**config.mk**
```make
export PLATFORM = ihp-sg13g2
export DESIGN_NAME = program_counter
export DESIGN_NICKNAME = d
export VERILOG_FILES = /design/src/rtl/program_counter.sv
export SDC_FILE = /design/constraint.sdc
export NUM_CORES = 1
export LEC_CHECK = 0
export BUFFER_PORTS_ARGS = -buffer_cell sg13g2_buf_2
export CAP_MARGIN = 20
export CORE_AREA = 17 17 80 83
export CTS_BUF_LIST = sg13g2_buf_8
export CTS_CLUSTER_DIAMETER = 200
export CTS_CLUSTER_SIZE = 7
export DETAILED_ROUTE_END_ITERATION = 8
export DIE_AREA = 0 0 97 100
export PLACE_DENSITY_LB_ADDON = 0.1
export SYNTH_ARGS = -nofsm -noshare
export SYNTH_HDL_FRONTEND = slang
export SYNTH_SLANG_ARGS = --single-unit
```
**constraint.sdc**
```tcl
create_clock -name clk_i -period 1.4 [get_ports clk_i]
set_input_delay 0.14 -clock clk_i [delete_from_list [all_inputs] [get_ports clk_i]]
set_output_delay 0.14 -clock clk_i [all_outputs]
set_load 0.05 [all_outputs]
```
**src/rtl/program_counter.sv**
```systemverilog
// Fetch-stage program counter: a single registered address that resets,
// loads a jump target, or advances by one every clock.
module program_counter #(
  parameter int                ADDR_W     = 12,
  parameter logic [ADDR_W-1:0] RESET_ADDR = '0
) (
  input  logic              clk_i,
  input  logic              rst_i,
  input  logic              jmp_en_i,
  input  logic [ADDR_W-1:0] jmp_addr_i,
  output logic [ADDR_W-1:0] addr_o
);

  // Power-up value keeps simulation out of X; rst_i is still required in hardware.
  logic [ADDR_W-1:0] pc_q = RESET_ADDR;
  logic [ADDR_W-1:0] pc_d;

  // Reset beats jump, jump beats increment; the increment wraps naturally.
  always_comb begin
    pc_d = pc_q + ADDR_W'(1);
    if (rst_i) begin
      pc_d = RESET_ADDR;
    end else if (jmp_en_i) begin
      pc_d = jmp_addr_i;
    end
  end

  always_ff @(posedge clk_i) begin
    pc_q <= pc_d;
  end

  assign addr_o = pc_q;

endmodule

```
==> results by group <==
Timing
  • Slew headroom: 0.932
  • Setup TNS: 0 ps
  • Final setup fails: 0
  • RSZ-0062 raised after global routing: false
  • Tmin final: between 1000 and 1500 ps
  • Final Hold Viols: 0
  • Final worst-path cycle share: 0.786
  • Pins Over Slew Limit: 0
  • Clock skew: roughly 0.68 ps
  • Fmax: about 0.91 GHz
  • Max-fanout violation count: 0
  • Worst-margin pin slew: between 150 and 200 ps

Clock network
  • Clk root buf: buf_8
  • Post-CTS Hold Buffers: 0
  • Setup bufs post-CTS: 0
  • Skew-Pair Late Insertion Delay: ~120 ps
  • Maximum root-to-sink buffer count: 2
  • CTS resizes: 0
  • Clock Pin Slew Worst Setup and Hold Paths: 30 ps
  • CTS Buf Count: 3
  • TritonCTS clock tree: built
  • H-tree Lvls: 1
  • Clk sink count: 12

Layout
  • Fill count: 250
  • N_diodes: 0
  • Final Util: 0.423
  • Share of cells above drive strength 1: 0.265
  • Layout Cells excl Fill: about 120
  • Area grow syn2layout: 31.1%
  • Largest register FFs: 12
  • Final nets: between 100 and 150

Global route
  • Grt ovf: 0
  • Gr usage total: 0.0382
  • Initial antenna violation count: 0
  • Routing usage on Metal4: 0
  • GR peak layer: Metal2
  • Global Route Metal2 Usage: 0.101
  • First-pass GRT wire length: a little under 4000 um
  • Global Route Metal3 Usage: 0.0581
  • Vias in the first global route: slightly above 600
  • Largest net degree at the start of global routing: 9

Yosys
  • Yosys reg bits: 12
  • Commonest cells post-synth: dfrbpq_1 (12), nand2_1 (10), a21oi_1 (9)
  • Area contributors post-synth: dfrbpq_1 (48%), xnor2_1 (8.3%), a21oi_1 (6.7%)
  • Yosys top cell by area: dfrbpq_1
  • Post-synthesis cell count: between 70 and 80
  • Netlist Area Pre-Place: approximately 1200 um2
  • Area share of the largest cell type after synthesis: 0.483
  • Most frequent cell after synthesis: dfrbpq_1
  • Commonest register cell after synthesis: dfrbpq_1
  • Yosys warns: 1
  • Unique masters post-synth: 21
  • Synthesized area per cell: around 16 um2
  • Seq/Total Area, Yosys: 0.483

Critical path
  • Top fanout value on the critical path: 6
  • Crit path DAT: between 1000 and 1500 ps
  • Worst path required time: between 1000 and 1500 ps
  • Critical path capture point type: flop
  • WS Path Type: reg -> reg
  • Crit start category: flop

Floorplan
  • Die X: ~97 um
  • Tap cell count: 0
  • Die Y: about 100 um
  • # IOs: 27
  • Die Area: slightly below 10,000 um2
  • Initial Util: 0.323
  • Core area: 3770 um2
  • FP Rows: 16

Pwr
  • Total power after layout: about 0.00085 W
  • Pwr Density: between 500 and 600 nW/um2
  • Worst VDD drop: 7.36 mV
  • Static leakage power: 142 nW

Drt
  • WL/cell: roughly 20 um
  • Post-route DRC: 0
  • Starting DRC count in detailed routing: 19
  • Routed WL: approximately 2400 um
  • Via Count: between 500 and 600
  • DR pass1 iterations: 4
  • Via density per instance: between 4 and 5
  • ANT nets after route: 0

Min path
  • Worst min path class: in -> reg

Placement
  • Port-buffer cells: 26
  • DP HPWL: between 2000 and 2500 um
  • GPL Wtd Cong: between 0.4 and 0.5
  • Placed cell count: roughly 110

Run status
  • Outcome: finished, final reports clean

Job
  • Number of max-cap violations: 0
worst max-delay path: stages, from the launching register on:
cell      delay, ps
dfrbpq_1        240
nand4_1         170
nor4_2          210
mux2_1          200
nor4_1          130
layout make-up:
| class | count | area [um2] | share of cell area |
|---|---|---|---|
| clock buffers | 3 | 70.8 | 0.0443 |
| multi-input cells | 56 | 566 | 0.355 |
| inverters | 5 | 27.2 | 0.0170 |
| tie cells | 12 | 87.1 | 0.0545 |
| flip-flops and latches | 12 | 588 | 0.368 |
| repair buffers | 29 | 258 | 0.161 |
per-stage QoR:
step           setup WS, ps  hold WS (ps)  instance area (um2)
3_5_place_dp            279           317                 1530
2_1_floorplan           171           193                 1300
6_report                299           179                 1600
3_3_place_gp            357           312                 1530
5_1_grt                 189           194                 1600
4_1_cts                 264           182                 1600
worst paths after layout:
path                         from               endpoint  slack (ps)  cells past startpoint
min                         rst_i   addr_o[3]$_SDFF_PP0_         180                      2
max reg2reg  addr_o[0]$_SDFF_PP0_  addr_o[11]$_SDFF_PP0_         300                      4
min reg2reg  addr_o[8]$_SDFF_PP0_   addr_o[8]$_SDFF_PP0_         360                      2
max          addr_o[0]$_SDFF_PP0_  addr_o[11]$_SDFF_PP0_         300                      4
layout by cell type (no fill, tap or decap):
cell type	synthesis	routed
inv_1	5	5
nand2_1	10	10
dfrbpq_1	12	12
nor4_1	1	1
nor4_2	1	1
mux2_1	1	1
buf_1	2	3
xnor2_1	7	7
nand4_1	1	1
buf_8	0	3
xor2_1	2	2
a21oi_1	9	9
a21o_1	1	1
nand3_1	2	2
o21ai_1	8	8
nor3_1	3	3
and2_1	2	2
nor2_1	6	6
tiehi	1	12
buf_2	0	26
or3_2	1	1
and3_1	1	1
where the power goes:
part / switching [W] / internal (W)
Combinational: 0.0000688 / 0.0000384
Clock: 0.0000796 / 0.000158
Sequential: 0.0000146 / 0.000489
metal layers:
metal,wire [um],vias up
Metal1,-,339
Metal3,1060,2
Metal2,1330,234
Metal5,0,-
Metal4,2,0
kinds of logic (layout without fill, tap and decap cells):
group,Yosys count,after routing,share of synthesized area
xor gates and xnor gates,9,9,0.107
buffers and inverters,8,37,0.0462
other,1,12,0.00596
and+or+nand+nor,28,28,0.206
AOI/OAI and AO/OA,18,18,0.137
DFF,12,12,0.483
muxes,1,1,0.0149
No activity file was read; power rests on OpenSTA's default activity.
